--- src/rtl/payload_rr_arbiter_pkg.sv ---
// Shared payload definitions and the round-robin search helper used by the
// request-side arbiter and future response-side demux arbiters.
package payload_rr_arbiter_pkg;

  localparam int unsigned ID_WIDTH   = 3;
  localparam int unsigned ADDR_WIDTH = 16;
  localparam int unsigned DATA_WIDTH = 32;
  localparam int unsigned MAX_SRC    = 2 ** ID_WIDTH;

  typedef struct packed {
    logic [ID_WIDTH-1:0]   id;
    logic [ADDR_WIDTH-1:0] addr;
    logic [DATA_WIDTH-1:0] data;
  } payload_t;

  typedef struct packed {
    logic                found;
    logic [ID_WIDTH-1:0] idx;
  } rr_pick_t;

  // First set bit of valid at or after ptr, wrapping past num_src-1 to 0.
  function automatic rr_pick_t rr_pick(input logic [MAX_SRC-1:0]  valid,
                                       input logic [ID_WIDTH-1:0] ptr,
                                       input int unsigned         num_src);
    rr_pick_t    res;
    int unsigned j;
    res = '0;
    for (int unsigned i = 0; i < MAX_SRC; i++) begin
      if (i < num_src) begin
        j = 32'(ptr) + i;
        if (j >= num_src) j = j - num_src;
        if (!res.found && valid[j[ID_WIDTH-1:0]]) begin
          res.found = 1'b1;
          res.idx   = j[ID_WIDTH-1:0];
        end
      end
    end
    return res;
  endfunction

endpackage

--- src/rtl/payload_rr_arbiter_if.sv ---
// Source-side request channels plus the merged, registered output stream.
interface payload_rr_arbiter_if
  import payload_rr_arbiter_pkg::*;
#(
  parameter int unsigned NUM_SRC = 4
) ();

  logic [NUM_SRC-1:0]            src_valid;
  logic [NUM_SRC-1:0]            src_ready;
  logic [NUM_SRC*ADDR_WIDTH-1:0] src_addr;
  logic [NUM_SRC*DATA_WIDTH-1:0] src_data;
  payload_t                      out_payload;
  logic                          out_valid;
  logic                          out_ready;

  modport master (
    output src_valid, src_addr, src_data, out_ready,
    input  src_ready, out_payload, out_valid
  );

  modport slave (
    input  src_valid, src_addr, src_data, out_ready,
    output src_ready, out_payload, out_valid
  );

endinterface

--- src/rtl/payload_rr_arbiter_pick.sv ---
// Purely combinational round-robin winner search over NUM_SRC requests.
module rr_pick_comb
  import payload_rr_arbiter_pkg::*;
#(
  parameter int unsigned NUM_SRC = 4,
  localparam int unsigned SrcW   = $clog2(NUM_SRC)
) (
  input  logic [NUM_SRC-1:0] valid_i,
  input  logic [SrcW-1:0]    ptr_i,
  output logic               found_o,
  output logic [SrcW-1:0]    idx_o
);

  rr_pick_t res;

  always_comb begin
    res     = rr_pick(MAX_SRC'(valid_i), ID_WIDTH'(ptr_i), NUM_SRC);
    found_o = res.found;
    idx_o   = SrcW'(res.idx);
  end

endmodule

--- src/rtl/payload_rr_arbiter.sv ---
// Round-robin merge of NUM_SRC valid/ready channels into one registered payload stream
// tagged with the originating source index.
module payload_rr_arbiter
  import payload_rr_arbiter_pkg::*;
#(
  parameter int unsigned NUM_SRC = 4
) (
  input  logic                 clk,
  input  logic                 rst,
  payload_rr_arbiter_if.slave  bus,
  output logic [15:0]          grant_cnt
);

  localparam int unsigned SRC_W = $clog2(NUM_SRC);

  typedef enum logic {StEmpty, StFull} state_e;

  state_e           state_q;
  logic [SRC_W-1:0] ptr_q, ptr_d;
  payload_t         payload_q;
  logic             valid_q;
  logic [15:0]      cnt_q;

  logic             found;
  logic [SRC_W-1:0] win;
  logic             free;
  logic             accept;

  rr_pick_comb #(
    .NUM_SRC(NUM_SRC)
  ) u_pick (
    .valid_i(bus.src_valid),
    .ptr_i  (ptr_q),
    .found_o(found),
    .idx_o  (win)
  );

  always_comb begin
    free   = (state_q == StEmpty) || bus.out_ready;
    accept = free && found;
    ptr_d  = (32'(win) == NUM_SRC - 1) ? '0 : win + 1'b1;
    bus.src_ready = '0;
    // Reset masks ready so no source believes a beat was taken and then dropped.
    if (!rst && accept) bus.src_ready[win] = 1'b1;
  end

  always_ff @(posedge clk) begin
    if (rst) begin
      state_q   <= StEmpty;
      ptr_q     <= '0;
      payload_q <= '0;
      valid_q   <= 1'b0;
      cnt_q     <= '0;
    end else if (accept) begin
      payload_q <= '{id:   ID_WIDTH'(win),
                     addr: bus.src_addr[win*ADDR_WIDTH +: ADDR_WIDTH],
                     data: bus.src_data[win*DATA_WIDTH +: DATA_WIDTH]};
      valid_q   <= 1'b1;
      state_q   <= StFull;
      ptr_q     <= ptr_d;
      cnt_q     <= cnt_q + 16'd1;
    end else if (state_q == StFull && bus.out_ready) begin
      valid_q   <= 1'b0;
      state_q   <= StEmpty;
    end
  end

  assign bus.out_payload = payload_q;
  assign bus.out_valid   = valid_q;
  assign grant_cnt       = cnt_q;

endmodule

--- src/flat_wrapper.sv ---
// flat-port wrapper written by rule: the top's interface ports become plain ports
module payload_rr_arbiter_flat import payload_rr_arbiter_pkg::*;
#(
  parameter int unsigned NUM_SRC = 4
)
  (clk, rst, grant_cnt, bus_src_valid, bus_src_addr, bus_src_data, bus_out_ready, bus_src_ready, bus_out_payload, bus_out_valid);
  payload_rr_arbiter_if #(.NUM_SRC(NUM_SRC)) bus_i ();
  input  logic clk;
  input  logic rst;
  output logic [15:0] grant_cnt;
  input wire logic [$bits(bus_i.src_valid)-1:0] bus_src_valid;
  input wire logic [$bits(bus_i.src_addr)-1:0] bus_src_addr;
  input wire logic [$bits(bus_i.src_data)-1:0] bus_src_data;
  input wire logic [$bits(bus_i.out_ready)-1:0] bus_out_ready;
  output wire logic [$bits(bus_i.src_ready)-1:0] bus_src_ready;
  output wire logic [$bits(bus_i.out_payload)-1:0] bus_out_payload;
  output wire logic [$bits(bus_i.out_valid)-1:0] bus_out_valid;
  assign bus_i.src_valid = bus_src_valid;
  assign bus_i.src_addr = bus_src_addr;
  assign bus_i.src_data = bus_src_data;
  assign bus_i.out_ready = bus_out_ready;
  assign bus_src_ready = bus_i.src_ready;
  assign bus_out_payload = bus_i.out_payload;
  assign bus_out_valid = bus_i.out_valid;
  payload_rr_arbiter #(.NUM_SRC(NUM_SRC)) u_core (.clk(clk), .rst(rst), .bus(bus_i), .grant_cnt(grant_cnt));
endmodule
--- config.mk ---
export PLATFORM = asap7
export DESIGN_NAME = payload_rr_arbiter_flat
export DESIGN_NICKNAME = d
export VERILOG_FILES = /design/src/rtl/payload_rr_arbiter_pkg.sv /design/src/rtl/payload_rr_arbiter_if.sv /design/src/rtl/payload_rr_arbiter_pick.sv /design/src/rtl/payload_rr_arbiter.sv /design/src/flat_wrapper.sv
export SDC_FILE = /design/constraint.sdc
export NUM_CORES = 1
export LEC_CHECK = 0
export BUFFER_PORTS_ARGS = -buffer_cell BUFx2_ASAP7_75t_R
export CORE_ASPECT_RATIO = 0.8
export CORE_MARGIN = 1
export CORE_UTILIZATION = 45
export CORNER = BC
export CTS_BUF_LIST = BUFx8_ASAP7_75t_R
export CTS_CLUSTER_SIZE = 30
export DETAILED_ROUTE_END_ITERATION = 16
export PLACE_DENSITY_LB_ADDON = 0.3
export SETUP_SLACK_MARGIN = 15.0
export SLEW_MARGIN = 30
export SYNTH_ARGS = -nofsm -noshare
export SYNTH_HDL_FRONTEND = slang
export SYNTH_SLANG_ARGS = --single-unit
--- constraint.sdc ---
# times in ps, capacitances in fF
create_clock -name clk -period 280 [get_ports clk]
set_input_delay 14 -clock clk [delete_from_list [all_inputs] [get_ports clk]]
set_output_delay 14 -clock clk [all_outputs]
set_load 1 [all_outputs]
--- asap7_excerpts/config.mk ---
# From asap7/config.mk (excerpt)
# A value set with ?= is a default, which the design's own settings replace.
export DONT_USE_CELLS          = *x1p*_ASAP7* *xp*_ASAP7*
export DONT_USE_CELLS          += SDF* ICG*
export IO_PLACER_H             ?= M4
export IO_PLACER_V             ?= M5
export PLACE_DENSITY ?= 0.60
export MIN_ROUTING_LAYER       ?= M2
export MIN_CLK_ROUTING_LAYER   ?= M4
export MAX_ROUTING_LAYER       ?= M7
--- asap7_excerpts/tech.lef ---
# From asap7/lef/asap7_tech_1x_201209.lef (excerpt)
LAYER M2
  TYPE ROUTING ;
  DIRECTION HORIZONTAL ;
  WIDTH 0.018 ;
  PITCH 0.045 0.036 ;
END M2
LAYER M3
  TYPE ROUTING ;
  DIRECTION VERTICAL ;
  PITCH 0.036 ;
  WIDTH 0.018 ;
END M3
LAYER M4
  TYPE ROUTING ;
  DIRECTION HORIZONTAL ;
  PITCH 0.048 ;
  WIDTH 0.024 ;
END M4
LAYER M5
  TYPE ROUTING ;
  DIRECTION VERTICAL ;
  PITCH 0.048 ;
  WIDTH 0.024 ;
END M5
LAYER M6
  TYPE ROUTING ;
  DIRECTION HORIZONTAL ;
  PITCH 0.064 ;
  WIDTH 0.032 ;
END M6
LAYER M7
  TYPE ROUTING ;
  DIRECTION VERTICAL ;
  PITCH 0.064 ;
  WIDTH 0.032 ;
  TYPE ROUTING ;
  DIRECTION VERTICAL ;
END M7
# From asap7/lef/asap7sc7p5t_28_R_1x_220121a.lef (excerpt)
SITE asap7sc7p5t
  CLASS CORE ;
  SIZE 0.054 BY 0.270 ;
END asap7sc7p5t
--- asap7_excerpts/setRC.tcl ---
# From asap7/setRC.tcl (excerpt)
# kohm/um and fF/um, for estimates until the routed wires are extracted.
set_layer_rc -layer M2 -resistance 4.62311E-02 -capacitance 1.84542E-01
set_layer_rc -layer M3 -resistance 3.63251E-02 -capacitance 1.53955E-01
set_layer_rc -layer M4 -resistance 2.03083E-02 -capacitance 1.89434E-01
set_layer_rc -layer M5 -resistance 1.93005E-02 -capacitance 1.71593E-01
set_layer_rc -layer M6 -resistance 1.18619E-02 -capacitance 1.76146E-01
set_layer_rc -layer M7 -resistance 1.25311E-02 -capacitance 1.47030E-01
set_wire_rc -signal -resistance 3.23151E-02 -capacitance 1.73323E-01
set_wire_rc -clock -resistance 5.13971E-02 -capacitance 1.44549E-01
--- asap7_excerpts/cells.lib ---
/* Parts of the Liberty data used for synthesis and timing (excerpt, values as in the source).
   Cells: for some kinds of gate, the type with the most instances after synthesis of run 1. It also
   covers part of the worst setup path after layout of run 1. Some of that path's arcs have their
   delay table, with only the index points near the path's slews and loads. Further tables are
   examples, with their first few index points only. All files have the units and conditions of the
   first. Everything else is left out. */
/* asap7/lib/NLDM/asap7sc7p5t_AO_RVT_FF_nldm_211120.lib.gz */
library (asap7sc7p5t_AO_RVT_FF_nldm_211120) {
  delay_model : table_lookup;
  capacitive_load_unit (1,ff);
  leakage_power_unit : "1pW";
  time_unit : "1ps";
  voltage_unit : "1V";
  input_threshold_pct_fall : 50;
  input_threshold_pct_rise : 50;
  nom_temperature : 0;
  nom_voltage : 0.77;
  output_threshold_pct_fall : 50;
  output_threshold_pct_rise : 50;
  slew_lower_threshold_pct_fall : 10;
  slew_lower_threshold_pct_rise : 10;
  slew_upper_threshold_pct_fall : 90;
  slew_upper_threshold_pct_rise : 90;
  operating_conditions (PVT_0P77V_0C) {
    process : 1;
    temperature : 0;
    voltage : 0.77;
  }
  lu_table_template (delay_template_7x7_x1) {
    variable_1 : input_net_transition;
    variable_2 : total_output_net_capacitance;
  }
  cell (AOI211x1_ASAP7_75t_R) {
    area : 0.17496;
    pin (Y) {
      direction : output;
      function : "(!A1 * !B * !C) + (!A2 * !B * !C)";
      timing () {
        related_pin : "A2";
        timing_sense : negative_unate;
        timing_type : combinational;
        cell_fall (delay_template_7x7_x1) {
          index_1 ("20, 40");
          index_2 ("1.44, 2.88");
          values ( \
            "18.989, 24.9554", \
            "24.2984, 31.0471" \
          );
        }
      }
    }
    pin (A1) {
      direction : input;
      capacitance : 0.91577;
    }
    pin (A2) {
      direction : input;
      capacitance : 0.997;
    }
    pin (B) {
      direction : input;
      capacitance : 0.975073;
    }
    pin (C) {
      direction : input;
      capacitance : 1.05968;
    }
  }
}
/* asap7/lib/NLDM/asap7sc7p5t_INVBUF_RVT_FF_nldm_220122.lib.gz */
library (asap7sc7p5t_INVBUF_RVT_FF_nldm_211120) {
  lu_table_template (delay_template_7x7_x1) {
    variable_1 : input_net_transition;
    variable_2 : total_output_net_capacitance;
  }
  cell (BUFx2_ASAP7_75t_R) {
    area : 0.0729;
    pin (Y) {
      direction : output;
      function : "A";
      timing () {
        related_pin : "A";
        timing_sense : positive_unate;
        timing_type : combinational;
        cell_rise (delay_template_7x7_x1) {
          index_1 ("5, 10");
          index_2 ("1.44, 2.88, 5.76");
          values ( \
            "12.833, 15.1458, 19.2469", \
            "14.375, 16.6819, 20.7855" \
          );
        }
      }
    }
    pin (A) {
      direction : input;
      capacitance : 0.577042;
    }
  }
  cell (INVx1_ASAP7_75t_R) {
    area : 0.04374;
    leakage_power () {
      value : 32.6162;
    }
    pin (Y) {
      direction : output;
      function : "!A";
      timing () {
        related_pin : "A";
        timing_sense : negative_unate;
        timing_type : combinational;
        cell_rise (delay_template_7x7_x1) {
          index_1 ("5, 10, 20");
          index_2 ("0.72, 1.44, 2.88");
          values ( \
            "5.14806, 7.10554, 10.9386", \
            "6.61307, 8.77241, 12.5882", \
            "8.68634, 11.5546, 16.0743" \
          );
        }
      }
    }
    pin (A) {
      direction : input;
      capacitance : 0.683716;
    }
  }
}
/* asap7/lib/NLDM/asap7sc7p5t_OA_RVT_FF_nldm_211120.lib.gz */
library (asap7sc7p5t_OA_RVT_FF_nldm_211120) {
  power_lut_template (power_template_7x7_x1) {
    variable_1 : input_transition_time;
    variable_2 : total_output_net_capacitance;
  }
  cell (OA31x2_ASAP7_75t_R) {
    area : 0.2187;
    leakage_power () {
      value : 137.086;
    }
    pin (Y) {
      direction : output;
      function : "(A1 * B1) + (A2 * B1) + (A3 * B1)";
      internal_power () {
        related_pin : "B1";
        when : "(!A1 * !A2 * A3)";
        rise_power (power_template_7x7_x1) {
          index_1 ("5, 10");
          index_2 ("1.44, 2.88");
          values ( \
            "0.226147, 0.233263", \
            "0.22243, 0.229426" \
          );
        }
      }
    }
    pin (A1) {
      direction : input;
      capacitance : 0.976859;
    }
    pin (A2) {
      direction : input;
      capacitance : 0.981166;
    }
    pin (A3) {
      direction : input;
      capacitance : 1.15869;
    }
    pin (B1) {
      direction : input;
      capacitance : 0.556164;
    }
  }
}
/* asap7/lib/NLDM/asap7sc7p5t_SIMPLE_RVT_FF_nldm_211120.lib.gz */
library (asap7sc7p5t_SIMPLE_RVT_FF_nldm_250407) {
  lu_table_template (delay_template_7x7) {
    variable_1 : input_net_transition;
    variable_2 : total_output_net_capacitance;
  }
  cell (AND2x2_ASAP7_75t_R) {
    area : 0.08748;
    cell_leakage_power : 91.3895;
    leakage_power () {
      value : 91.3895;
    }
    pin (Y) {
      direction : output;
      function : "(A * B)";
    }
    pin (A) {
      direction : input;
      capacitance : 0.565527;
    }
    pin (B) {
      direction : input;
      capacitance : 0.577011;
    }
  }
  cell (OR3x1_ASAP7_75t_R) {
    area : 0.08748;
    pin (Y) {
      direction : output;
      function : "(A) + (B) + (C)";
      timing () {
        related_pin : "B";
        timing_sense : positive_unate;
        timing_type : combinational;
        cell_fall (delay_template_7x7) {
          index_1 ("20, 40");
          index_2 ("0.72, 1.44");
          values ( \
            "22.4748, 25.0305", \
            "25.9875, 28.6273" \
          );
        }
      }
    }
    pin (A) {
      direction : input;
      capacitance : 0.653695;
    }
    pin (B) {
      direction : input;
      capacitance : 0.613187;
    }
    pin (C) {
      direction : input;
      capacitance : 0.646268;
    }
  }
}
/* asap7/lib/NLDM/asap7sc7p5t_SEQ_RVT_FF_nldm_220123.lib */
library (asap7sc7p5t_SEQ_RVT_FF_nldm_220123) {
  lu_table_template (delay_template_7x7) {
    variable_1 : input_net_transition;
    variable_2 : total_output_net_capacitance;
  }
  cell (DFFHQNx2_ASAP7_75t_R) {
    area : 0.30618;
    pin (QN) {
      direction : output;
      function : "IQN";
      timing () {
        related_pin : "CLK";
        timing_sense : non_unate;
        timing_type : rising_edge;
        cell_fall (delay_template_7x7) {
          index_1 ("10, 20");
          index_2 ("2.88, 5.76, 11.52");
          values ( \
            "45.5373, 52.0612, 61.8517", \
            "48.2708, 54.794, 64.5851" \
          );
        }
      }
    }
    pin (CLK) {
      direction : input;
      capacitance : 0.521959;
    }
    pin (D) {
      direction : input;
      capacitance : 0.621553;
    }
    ff (IQN,IQNN) {
      clocked_on : "CLK";
      next_state : "!D";
    }
  }
}
**The excerpt's cells in the synthesized netlist of run 1**

Instances and area:

| cell type | number | area (um^2) |
|---|---|---|
| AND2x2 | 155 | 13.559 |
| OA31x2 | 144 | 31.493 |
| INVx1 | 78 | 3.412 |
| BUFx2 | 71 | 5.176 |
| OR3x1 | 8 | 0.700 |
| AOI211x1 | 1 | 0.175 |
| types not in the excerpt (27) | 357 | 54.296 |
| total | 814 | 108.811 |

**Worst setup path after layout of run 1, arc by arc**

With extracted wires. A load is pins plus wire; the timer also models wire resistance, so a delay can differ from the table's value at that load.

- Kind: register to output
- Clock arrival at the launching flip-flop: 40.7 ps

Arcs:

| cell type | pins | transitions | input wire delay (ps) | input transition (ps) | load capacitance (fF) | arc delay (ps) |
|---|---|---|---|---|---|---|
| DFFHQNx2 | CLK to QN | rise to fall | 0.0 | 12.6 | 7.22 | 55.1 |
| INVx2 | A to Y | fall to rise | 0.4 | 33.2 | 4.78 | 17.1 |
| AO21x1 | A1 to Y | rise to rise | 0.7 | 23.4 | 3.97 | 24.2 |
| AOI211x1 | A2 to Y | rise to fall | 0.3 | 27.4 | 1.55 | 21.4 |
| BUFx5 | A to Y | fall to fall | 0.1 | 27.4 | 22.13 | 31.6 |
| OR3x1 | B to Y | fall to fall | 4.3 | 33.4 | 0.91 | 25.5 |
| INVx1 | A to Y | fall to rise | 0.1 | 9.9 | 0.66 | 6.4 |
| BUFx2 | A to Y | rise to rise | 0.1 | 7.1 | 1.15 | 13.0 |

- Arrival time: 241.0 ps
- Data required time: 266.0 ps
- Path slack: 25.0 ps

==> results of run 1 <==
-- registers in the layout (all words and copies together) (netlist names) --
name                    count
u_core.grant_cnt           16
u_core.bus.out_payload     50
u_core.ptr_q                2
u_core.state_q              1
-- worst max-delay path, stage by stage (launching register included) --
cell	delay (ps)
DFFHQNx2	55
INVx2	17
AO21x1	24
AOI211x1	21
BUFx5	32
OR3x1	25
INVx1	6
BUFx2	13
-- per-stage QoR --
| step | utilization | hold slack (ps) | power [mW] |
|---|---|---|---|
| after CTS | 0.573 | 4.04 | 1.69 |
| after detailed placement | 0.532 | 26.9 | 1.30 |
| after global routing | 0.575 | 6.36 | 1.75 |
| after global placement | 0.532 | 26.6 | 1.30 |
| after floorplan | - | 8.73 | 1.14 |
| final | 0.575 | 7.18 | 1.69 |
-- layout make-up --
class / count / area, um2 / area share
clock buffer: 9 / 1.57 / 0.0115
timing repair buffer: 411 / 31.2 / 0.227
tie: 1 / 0.0437 / 0.000319
multi-input combinational: 565 / 76.9 / 0.561
tap: 102 / 2.97 / 0.0217
sequential: 69 / 20.1 / 0.147
inverter: 79 / 3.51 / 0.0256
clock inverter: 7 / 0.802 / 0.00585
-- placed cells by master (no fill, tap or decap), types with 2 or more instances in the layout --
master,count
INVx2,4
OA21x2,53
BUFx3,32
AOI21x1,2
AO211x2,2
BUFx6f,9
BUFx8,9
INVx1,76
INVx3,2
AO21x1,4
OR4x2,3
AND3x1,9
AO221x1,48
OA31x2,144
INVx5,2
OR3x1,8
BUFx2,368
AND2x2,155
XNOR2x2,9
NAND2x1,4
OA211x2,98
OR3x4,2
OR4x1,5
DFFHQNx1,68
OAI21x1,6
OR5x1,4
-- kinds of logic after synthesis --
kind of cell / after synthesis
flip-flops: 69
XOR/XNOR: 10
AO/OA/AOI/OAI: 362
AND/OR/NAND/NOR: 193
other: 1
buffers and inverters: 179
-- report_power, final --
group	internal (mW)	switching [mW]
Combinational	0.492	0.408
Sequential	0.443	0.0196
Clock	0.161	0.171
Total	1.10	0.598
-- path summary, 6_finish.rpt --
check | start | end | slack (ps)
setup / recovery | u_core.ptr_q[1] | bus_src_ready[0] | 25
hold / removal | rst | u_core.bus.out_payload[48] | 7
setup reg to reg | u_core.ptr_q[1] | u_core.bus.out_payload[35] | 39
hold reg to reg | u_core.bus.out_payload[48] | u_core.bus.out_payload[48] | 49
-- metal layers --
layer | GRT usage | wire, um
M7 | 0 | 0
M6 | 0 | 0
M5 | 0.0410 | 187
M4 | 0.0446 | 400
M3 | 0.218 | 1330
M2 | 0.279 | 1190
-- cell usage after synthesis, types with 5 or more instances --
cell type / count / area (um2)
DFFHQNx1: 69 / 20.1
BUFx2: 71 / 5.18
AND2x2: 155 / 13.6
AND3x1: 9 / 0.787
AO221x1: 49 / 7.14
OA21x2: 53 / 5.41
OR4x1: 5 / 0.510
BUFx3: 15 / 1.31
OAI21x1: 6 / 0.700
OA211x2: 98 / 11.4
INVx1: 78 / 3.41
BUFx6f: 5 / 0.729
XNOR2x2: 9 / 1.44
OR3x1: 8 / 0.700
OA31x2: 144 / 31.5
BUFx4f: 9 / 1.05
-- what timing repair did --
action                                  in CTS  in global routing
setup buffers                                3                  3
cloned                                       0                  0
endpoints found under the hold margin       50                  0
gates resized for setup                      5                  2
endpoints found under the setup margin       4                  4
hold buffers                                99                  0
pin swaps                                    1                  1
==> key figures, run 1 <==
Status
  – Status: finished, final reports clean

Timing
  – RSZ-0062 raised after global routing: false
  – Relative slew slack: 0.657
  – Max Slew Vio Count: 0
  – Final Hold Fails: 0
  – # setup viols final: 0
  – Worst Clk Skew: 3.56 ps
  – Setup TNS Final: 0 ps
  – Final setup margin: 25.0 ps
  – Final min period: 255 ps
  – FMAX: 3920 MHz
  – Fin crit share: 0.911
  – Worst-Margin Slew: 110 ps

Synthesis
  – XOR/XNOR Fraction of Synth Area: 0.0149
  – Fraction of registers with async set/reset: 0
  – Largest family of logic cells by synthesized area: compound AO/OA/AOI/OAI gates
  – Syn Area/Cell: 0.134 um2
  – Sequential area share after synthesis: 0.185
  – #FFs+latches synth: 69
  – Compound-Gate Fraction of Synth Area: 0.533
  – Adder-Cell Fraction of Synth Area: 0
  – Post-synthesis cell count: 814
  – Synth unique cells: 33
  – Synth Net Count: 1,013
  – Mapped Area: 109 um2
  – Yosys warnings: 1
  – Simple-gate share of the synthesized area: 0.159
  – Primary FF master, synth: DFFHQNx1

Final layout
  – Final #Nets: 1,335
  – Area grow syn2layout: 26.0%
  – Antenna cell count: 0
  – Fill cell count: 1,199
  – Non-filler cells, final: 1,243
  – Design Area, Final: 137 um2
  – Share of layout cells above drive strength 1: 0.790

Min path
  – Hold path depth: 4
  – Worst Hold Class: input port to register

Drt
  – DRC: 0
  – Vias per cell: 7.88
  – Wire per inst: 2.50 um
  – Final antenna-violating net count: 0
  – Final wirelength: 3.11 mm
  – First drt pass iteration count: 5
  – Initial DRC Count: 331
  – DR vias: 9,799

Setup path
  – CP Max Fanout: 26
  – Crit Path Category: register to output pin
  – Critical Path RT: 266 ps
  – Startpoint types: register
  – Nature of the critical path endpoint: output pin
  – Critical path arrival: 241 ps
  – Worst R2R Path Depth: 9

Global routing
  – Total global routing overflow: 0
  – GRT Total Usage: 0.119
  – Global-route wire length before repair: 4.67 mm
  – Number of global-route vias before repair: 8,826
  – Largest net degree at the start of global routing: 36

Floorplanning
  – Rows: 51
  – # IOs: 271
  – Placeable Area: 239 um2
  – Die ar.: 308 um2
  – Initial Util: 0.456
  – Die Ht: 15.9 um
  – Die span in x: 19.4 um

Placed design
  – IO buf count: 269
  – Placed insts: 1,122
  – Setup slack at placement: 44.6 ps
  – Hpwl dp: 2.21 mm
  – Area after DPL: 127 um2
  – RePlAce Congestion: 0.577

Clocking
  – # H-tree levels: 3
  – Clock-pin slew on the worst setup and hold paths: 13 ps
  – Clock Path Buffers: 2
  – TritonCTS clock tree: built
  – Root Driver: BUFx8
  – Skew-Pair Late Insertion Delay: 43 ps
  – Num CTS Buffers: 9
  – Sink Count: 69

Pwr
  – Max IR drop VDD: 3500 uV
  – Leakage Power: 79.9 nW
  – Power Dens Cells: 12,400 mW/mm2

Run
  – Number of max-cap violations: 0
Note: power is estimated with default switching activity, not from simulation.
==> run 2, diff against run 1 <==
--- a/config.mk
+++ b/config.mk
@@ -18,4 +18,6 @@
 export SLEW_MARGIN = 30
 export SYNTH_ARGS = -nofsm -noshare
 export SYNTH_HDL_FRONTEND = slang
+export SYNTH_HIERARCHICAL = 1
+export SYNTH_MINIMUM_KEEP_SIZE = 0
 export SYNTH_SLANG_ARGS = --single-unit
==> key figures, run 2 <==
Status
  – Status: finished, final reports clean (unchanged)

Setup path
  – Startpoint types: register (unchanged)
  – Max stage delay on crit path: 48 ps (was 55 ps)
  – FF-to-FF Start: u_core/ptr_q[1] (was u_core.ptr_q[1])
  – Reg2reg end: u_core/bus.out_payload[23] (was u_core.bus.out_payload[35])
  – WP buf/inv: 3 (was 4)
  – CP Max Fanout: 17 (was 26)
  – Critical Path RT: 266 ps (about the same)
  – Flop-to-flop setup slack: 26 ps (was 39 ps)
  – Worst R2R Path Depth: 7 (was 9)
  – Critical path's slowest cell: OA211x2 (was DFFHQNx2)
  – Crit Path Category: register to output pin (unchanged)
  – Ordered list of cells on the worst path: INVx1, OR3x1, OA211x2, INVx2, AND3x1, BUFx2 (was INVx2, AO21x1, AOI211x1, BUFx5, OR3x1, INVx1, BUFx2)
  – Critical path arrival: 242 ps (was 241 ps)
  – Crit path from: u_core/ptr_q[1] (was u_core.ptr_q[1])
  – Nature of the critical path endpoint: output pin (unchanged)
  – CP top delay family: buffers and inverters (unchanged)

Drt
  – First drt pass iteration count: 4 (was 5)
  – Final wirelength: 1.89 mm (was 3.11 mm)
  – DR vias: 6,544 (was 9,799)
  – Final antenna-violating net count: 0 (unchanged)
  – DRC: 0 (unchanged)
  – Initial DRC Count: 248 (was 331)
  – Vias per cell: 6.56 (was 7.88)
  – Wire per inst: 1.89 um (was 2.50 um)

Synthesis
  – Synth unique cells: 30 (was 33)
  – #FFs+latches synth: 69 (unchanged)
  – Sequential area share after synthesis: 0.280 (was 0.185)
  – Mapped Area: 71.8 um2 (was 109 um2)
  – Area contributors post-synth: DFFHQNx1 (28%), OA211x2 (24%), NAND2x1 (12%), INVx1 (10%), OAI21x1 (8.6%) (was OA31x2 (29%), DFFHQNx1 (18%), AND2x2 (12%), OA211x2 (11%), AO221x1 (6.6%))
  – Synth Net Count: 866 (was 1,013)
  – Area share of the largest cell type after synthesis: 0.280 (was 0.289)
  – Commonest cells post-synth: INVx1 (172), OA211x2 (148), NAND2x1 (102) (was AND2x2 (155), OA31x2 (144), OA211x2 (98))
  – Syn Area/Cell: 0.108 um2 (was 0.134 um2)
  – Fraction of registers with async set/reset: 0 (unchanged)
  – Count leader, synth: INVx1 (was AND2x2)
  – Primary FF master, synth: DFFHQNx1 (unchanged)
  – Yosys warnings: 34 (was 1)
  – Dominant cell type by area after synthesis: DFFHQNx1 (was OA31x2)
  – Post-synthesis cell count: 667 (was 814)

Placed design
  – Area after DPL: 91.2 um2 (was 127 um2)
  – Placed insts: 980 (was 1,122)
  – IO buf count: 269 (unchanged)
  – RePlAce Congestion: 0.563 (was 0.577)
  – Hpwl dp: 1.46 mm (was 2.21 mm)
  – Setup slack at placement: 17.9 ps (was 44.6 ps)

Global routing
  – Number of global-route vias before repair: 6,103 (was 8,826)
  – GRT Total Usage: 0.106 (was 0.119)
  – Total global routing overflow: 0 (unchanged)
  – Largest net degree at the start of global routing: 47 (was 36)
  – Global-route wire length before repair: 2.95 mm (was 4.67 mm)

Timing
  – Final Hold Fails: 0 (unchanged)
  – Final setup margin: 24.1 ps (was 25.0 ps)
  – FMAX: 3910 MHz (was 3920 MHz)
  – Relative slew slack: 0.644 (was 0.657)
  – Worst-Margin Slew: 114 ps (was 110 ps)
  – Setup TNS Final: 0 ps (unchanged)
  – Max Slew Vio Count: 0 (unchanged)
  – Worst Hold Slack: 3.93 ps (was 7.18 ps)
  – RSZ-0062 raised after global routing: false (unchanged)
  – Fin crit share: 0.914 (was 0.911)
  – Final min period: 256 ps (was 255 ps)
  – # setup viols final: 0 (unchanged)
  – Worst Clk Skew: 2.25 ps (was 3.56 ps)

Clocking
  – TritonCTS clock tree: built (unchanged)
  – Skew-Pair Late Insertion Delay: 40 ps (was 43 ps)
  – Clock Path Buffers: 2 (unchanged)
  – # H-tree levels: 3 (unchanged)
  – Clock-pin slew on the worst setup and hold paths: 11 ps (was 13 ps)
  – Post-CTS Setup Bufs: 0 (was 3)
  – Sink Count: 69 (unchanged)
  – Root Driver: BUFx8 (unchanged)
  – Num CTS Buffers: 9 (unchanged)

Final layout
  – Most frequent cells in the layout: BUFx2 (272), INVx1 (173), OA211x2 (148) (was BUFx2 (368), AND2x2 (155), OA31x2 (144))
  – Commonest non-fill, non-tap cell in the layout: BUFx2 (unchanged)
  – Max FFs per register: 50 (unchanged)
  – Final #Nets: 1,111 (was 1,335)
  – Area grow syn2layout: 30.4% (was 26.0%)
  – Non-filler cells, final: 998 (was 1,243)
  – Design Area, Final: 93.6 um2 (was 137 um2)
  – Share of layout cells above drive strength 1: 0.526 (was 0.790)
  – Antenna cell count: 0 (unchanged)

Floorplanning
  – Rows: 41 (was 51)
  – Placeable Area: 156 um2 (was 239 um2)
  – Initial Util: 0.460 (was 0.456)
  – Die ar.: 214 um2 (was 308 um2)
  – Die Ht: 13.3 um (was 15.9 um)
  – # IOs: 271 (unchanged)
  – Die span in x: 16.1 um (was 19.4 um)

Min path
  – Worst hold endpoint: u_core/bus.out_payload[48] (was u_core.bus.out_payload[48])
  – Worst Hold Class: input port to register (unchanged)
  – Hold path depth: 4 (unchanged)
  – Hold Startpoint: rst (unchanged)

Run
  – Number of max-cap violations: 0 (unchanged)

Pwr
  – Max IR drop VDD: 4070 uV (was 3500 uV)
  – Power Dens Cells: 14,600 mW/mm2 (was 12,400 mW/mm2)
  – Leakage Power: 56.1 nW (was 79.9 nW)
## run 2: cell count changes after synthesis, moves of 49 or more
cell | before | now
AND2x2 | 155 | 6
OA211x2 | 98 | 148
INVx1 | 78 | 172
OA31x2 | 144 | 3
AO221x1 | 49 | 0
NAND2x1 | 4 | 102
## run 2: worst max path at each step
stage / end / cells past startpoint / slack [ps]
after floorplan: u_core/bus.out_payload[35] / 9 / 47
after global placement: u_core/bus.out_payload[10] / 8 / 23
after detailed placement: u_core/bus.out_payload[10] / 8 / 18
after CTS: bus_src_ready[0] / 8 / 18
after global routing: bus_src_ready[2] / 6 / 16
final: bus_src_ready[2] / 6 / 24
## run 2: cell families after synthesis
group / Yosys count / share of synthesized area
buf+inv: 226 / 0.167
compound gates: 220 / 0.359
simple gates: 145 / 0.180
flops: 69 / 0.280
xor+xnor: 6 / 0.0136
other cells: 1 / 0.000609
## run 2: layout make-up
type                       instances  area [um2]
sequential                        69        20.1
inverter                         173        7.60
tap                               82        2.39
clock inverter                     3       0.146
multi-input combinational        371        39.7
timing repair buffer             287        21.5
fill                             924        62.4
clock buffer                      12        2.10
tie                                1      0.0437
## run 2: layer usage
metal  wire length (um)  global-route usage
M7                    0                   0
M6                    0                   0
M5                  133              0.0489
M4                  281              0.0627
M3                  730               0.172
M2                  741               0.247
## run 2: through the flow
stage | utilization | total power [mW]
2_1_floorplan | - | 0.906
3_3_place_gp | 0.584 | 1.04
3_5_place_dp | 0.584 | 1.04
4_1_cts | 0.600 | 1.37
5_1_grt | 0.600 | 1.41
6_report | 0.600 | 1.37
## run 2: what timing repair did
action,in CTS,in global routing
hold buffers,3,0
hold endpoints to repair,2,0
resized for setup,1,0
endpoints found under the setup margin,1,0
## run 2: power by group
group          switching [mW]  internal, mW
Clock                   0.136         0.195
Sequential             0.0137         0.436
Combinational           0.276         0.308
## run 2: tightest hold or removal path: cells and delay by family
| family | cells | cell delay (ps) |
|---|---|---|
| buffers and inverters | 3 | 36 |
| AOI/OAI and AO/OA | 1 | 5 |
==> run 3, diff against run 2 <==
--- a/config.mk
+++ b/config.mk
@@ -14,6 +14,7 @@
 export CTS_CLUSTER_SIZE = 30
 export DETAILED_ROUTE_END_ITERATION = 16
 export PLACE_DENSITY_LB_ADDON = 0.3
+export REMOVE_ABC_BUFFERS = 1
 export SETUP_SLACK_MARGIN = 15.0
 export SLEW_MARGIN = 30
 export SYNTH_ARGS = -nofsm -noshare
==> key figures, run 3 (synthesis results as in run 2) <==
Global routing
  – GRT Total Usage: 0.100 (was 0.106)
  – Global-route wire length before repair: 2.79 mm (was 2.95 mm)
  – Largest net degree at the start of global routing: 42 (was 47)
  – Total global routing overflow: 0 (unchanged)
  – Number of global-route vias before repair: 5,992 (was 6,103)

Final layout
  – Design Area, Final: 94.1 um2 (was 93.6 um2)
  – Fin util: 0.603 (was 0.600)
  – Final #Nets: 1,119 (was 1,111)
  – Commonest non-fill, non-tap cell in the layout: BUFx2 (unchanged)
  – Antenna cell count: 0 (unchanged)
  – Share of layout cells above drive strength 1: 0.531 (was 0.526)
  – Max FFs per register: 50 (unchanged)
  – Fill cell count: 919 (was 924)
  – Most frequent cells in the layout: BUFx2 (272), INVx1 (172), OA211x2 (148) (was BUFx2 (272), INVx1 (173), OA211x2 (148))
  – Area grow syn2layout: 30.9% (was 30.4%)

Pwr
  – Sw frac: 0.323 (was 0.312)
  – Leakage Power: 56.2 nW (was 56.1 nW)
  – Max IR drop VDD: 4850 uV (was 4070 uV)
  – Power Dens Cells: 14,200 mW/mm2 (was 14,600 mW/mm2)
  – Power share of the clock group: 0.220 (was 0.243)
  – Switch Pwr: 0.432 mW (was 0.426 mW)
  – Pint: 0.905 mW (was 0.939 mW)
  – Comb pwr share: 0.443 (was 0.427)
  – Seq pwr share: 0.337 (was 0.330)

Clocking
  – TritonCTS clock tree: built (unchanged)
  – Num CTS Buffers: 9 (unchanged)
  – # H-tree levels: 3 (unchanged)
  – Clock Path Buffers: 2 (unchanged)
  – Clock-pin slew on the worst setup and hold paths: 12 ps (was 11 ps)
  – Sink Count: 69 (unchanged)
  – Root Driver: BUFx8 (unchanged)
  – Skew-Pair Late Insertion Delay: 41 ps (was 40 ps)

Drt
  – First drt pass iteration count: 3 (was 4)
  – Wire per inst: 1.79 um (was 1.89 um)
  – Initial DRC Count: 174 (was 248)
  – Vias per cell: 6.43 (was 6.56)
  – Final wirelength: 1.80 mm (was 1.89 mm)
  – DR vias: 6,465 (was 6,544)
  – Final antenna-violating net count: 0 (unchanged)
  – DRC: 0 (unchanged)

Placed design
  – RePlAce Congestion: 0.568 (was 0.563)
  – Setup slack at placement: 20.0 ps (was 17.9 ps)
  – Area after DPL: 91.4 um2 (was 91.2 um2)
  – Hpwl dp: 1.42 mm (was 1.46 mm)
  – IO buf count: 269 (unchanged)

Timing
  – Worst Clk Skew: 2.58 ps (was 2.25 ps)
  – Worst-Margin Slew: 86.1 ps (was 114 ps)
  – FMAX: 4040 MHz (was 3910 MHz)
  – Setup TNS Final: 0 ps (unchanged)
  – RSZ-0062 raised after global routing: false (unchanged)
  – Fin crit share: 0.884 (was 0.914)
  – Final setup margin: 32.6 ps (was 24.1 ps)
  – Max Slew Vio Count: 0 (unchanged)
  – Final min period: 247 ps (was 256 ps)
  – Final Hold Fails: 0 (unchanged)
  – Relative slew slack: 0.731 (was 0.644)
  – # setup viols final: 0 (unchanged)

Floorplanning
  – Rows: 41 (unchanged)
  – Die ar.: 214 um2 (unchanged)
  – Die Ht: 13.3 um (unchanged)
  – Initial Util: 0.460 (unchanged)
  – Die span in x: 16.1 um (unchanged)
  – Placeable Area: 156 um2 (unchanged)
  – # IOs: 271 (unchanged)

Setup path
  – Critical Path RT: 319 ps (was 266 ps)
  – Nature of the critical path endpoint: register (was output pin)
  – Crit Path Category: register to register (was register to output pin)
  – Startpoint types: register (unchanged)
  – CP Max Fanout: 28 (was 17)
  – Critical path arrival: 286 ps (was 242 ps)

Status
  – Status: finished, final reports clean (unchanged)

Run
  – Number of max-cap violations: 0 (unchanged)

Min path
  – Worst Hold Class: input port to register (unchanged)
-- run 3: changes by cell type in the layout (fill, tap and decap cells not counted) --
cell	change
BUFx3	+8
BUFx8	-3
INVx1	-1
INVx2	+2
INVx3	+1
INVx4	+1
-- run 3: routing by layer --
layer | track usage | routed length (um)
M7 | 0 | 0
M6 | 0 | 0
M5 | 0.0525 | 153
M4 | 0.0840 | 291
M3 | 0.159 | 700
M2 | 0.208 | 652
-- run 3: timing repair --
item,CTS,global route
hold buffers,3,0
cloned,0,0
pin swaps,0,1
gates resized for setup,1,0
setup buffers,0,5
endpoints found under the setup margin,1,3
hold endpoints to repair,2,0
-- run 3: critical path, stage by stage (launching register included) --
cell	delay, ps
DFFHQNx1	36
INVx1	20
OR3x1	24
OA211x2	37
BUFx6f	21
BUFx6f	22
NAND2x1	16
OA211x2	22
OAI21x1	7
OA211x2	28
-- run 3: layout make-up --
type / count / area (um2) / area share
well taps: 82 / 2.39 / 0.0254
tie cells: 1 / 0.0437 / 0.000465
clock inverters: 6 / 0.379 / 0.00403
multi-input cells: 371 / 39.7 / 0.422
clock buffers: 9 / 1.57 / 0.0167
inverters: 173 / 7.60 / 0.0808
flip-flops and latches: 69 / 20.1 / 0.214
repair buffers: 295 / 22.2 / 0.237
-- run 3: stage by stage --
step                      power, mW  hold slack, ps  std cells
after CTS                      1.34            3.33       1001
after floorplan               0.924            8.73        614
after global routing           1.39            2.71       1006
after detailed placement       1.05            24.6        983
after global placement         1.04            24.0        983
final                          1.34            4.63       1006
-- run 3: power groups by stage --
stage | clock [mW] | sequential [mW] | combinational [mW]
2_1_floorplan | 0 | 0.459 | 0.465
3_3_place_gp | 0 | 0.460 | 0.583
3_5_place_dp | 0 | 0.461 | 0.585
4_1_cts | 0.299 | 0.450 | 0.588
5_1_grt | 0.313 | 0.451 | 0.623
6_report | 0.294 | 0.450 | 0.593
-- run 3: path summary, 6_finish.rpt --
| kind | from | end | slack (ps) | cells past startpoint |
|---|---|---|---|---|
| setup / recovery | u_core/ptr_q[1] | u_core/bus.out_payload[24] | 33 | 9 |
| hold / removal | rst | u_core/bus.out_payload[48] | 5 | 4 |
| setup reg to reg | u_core/ptr_q[1] | u_core/bus.out_payload[24] | 33 | 9 |
| hold reg to reg | u_core/grant_cnt[2] | u_core/grant_cnt[3] | 48 | 2 |
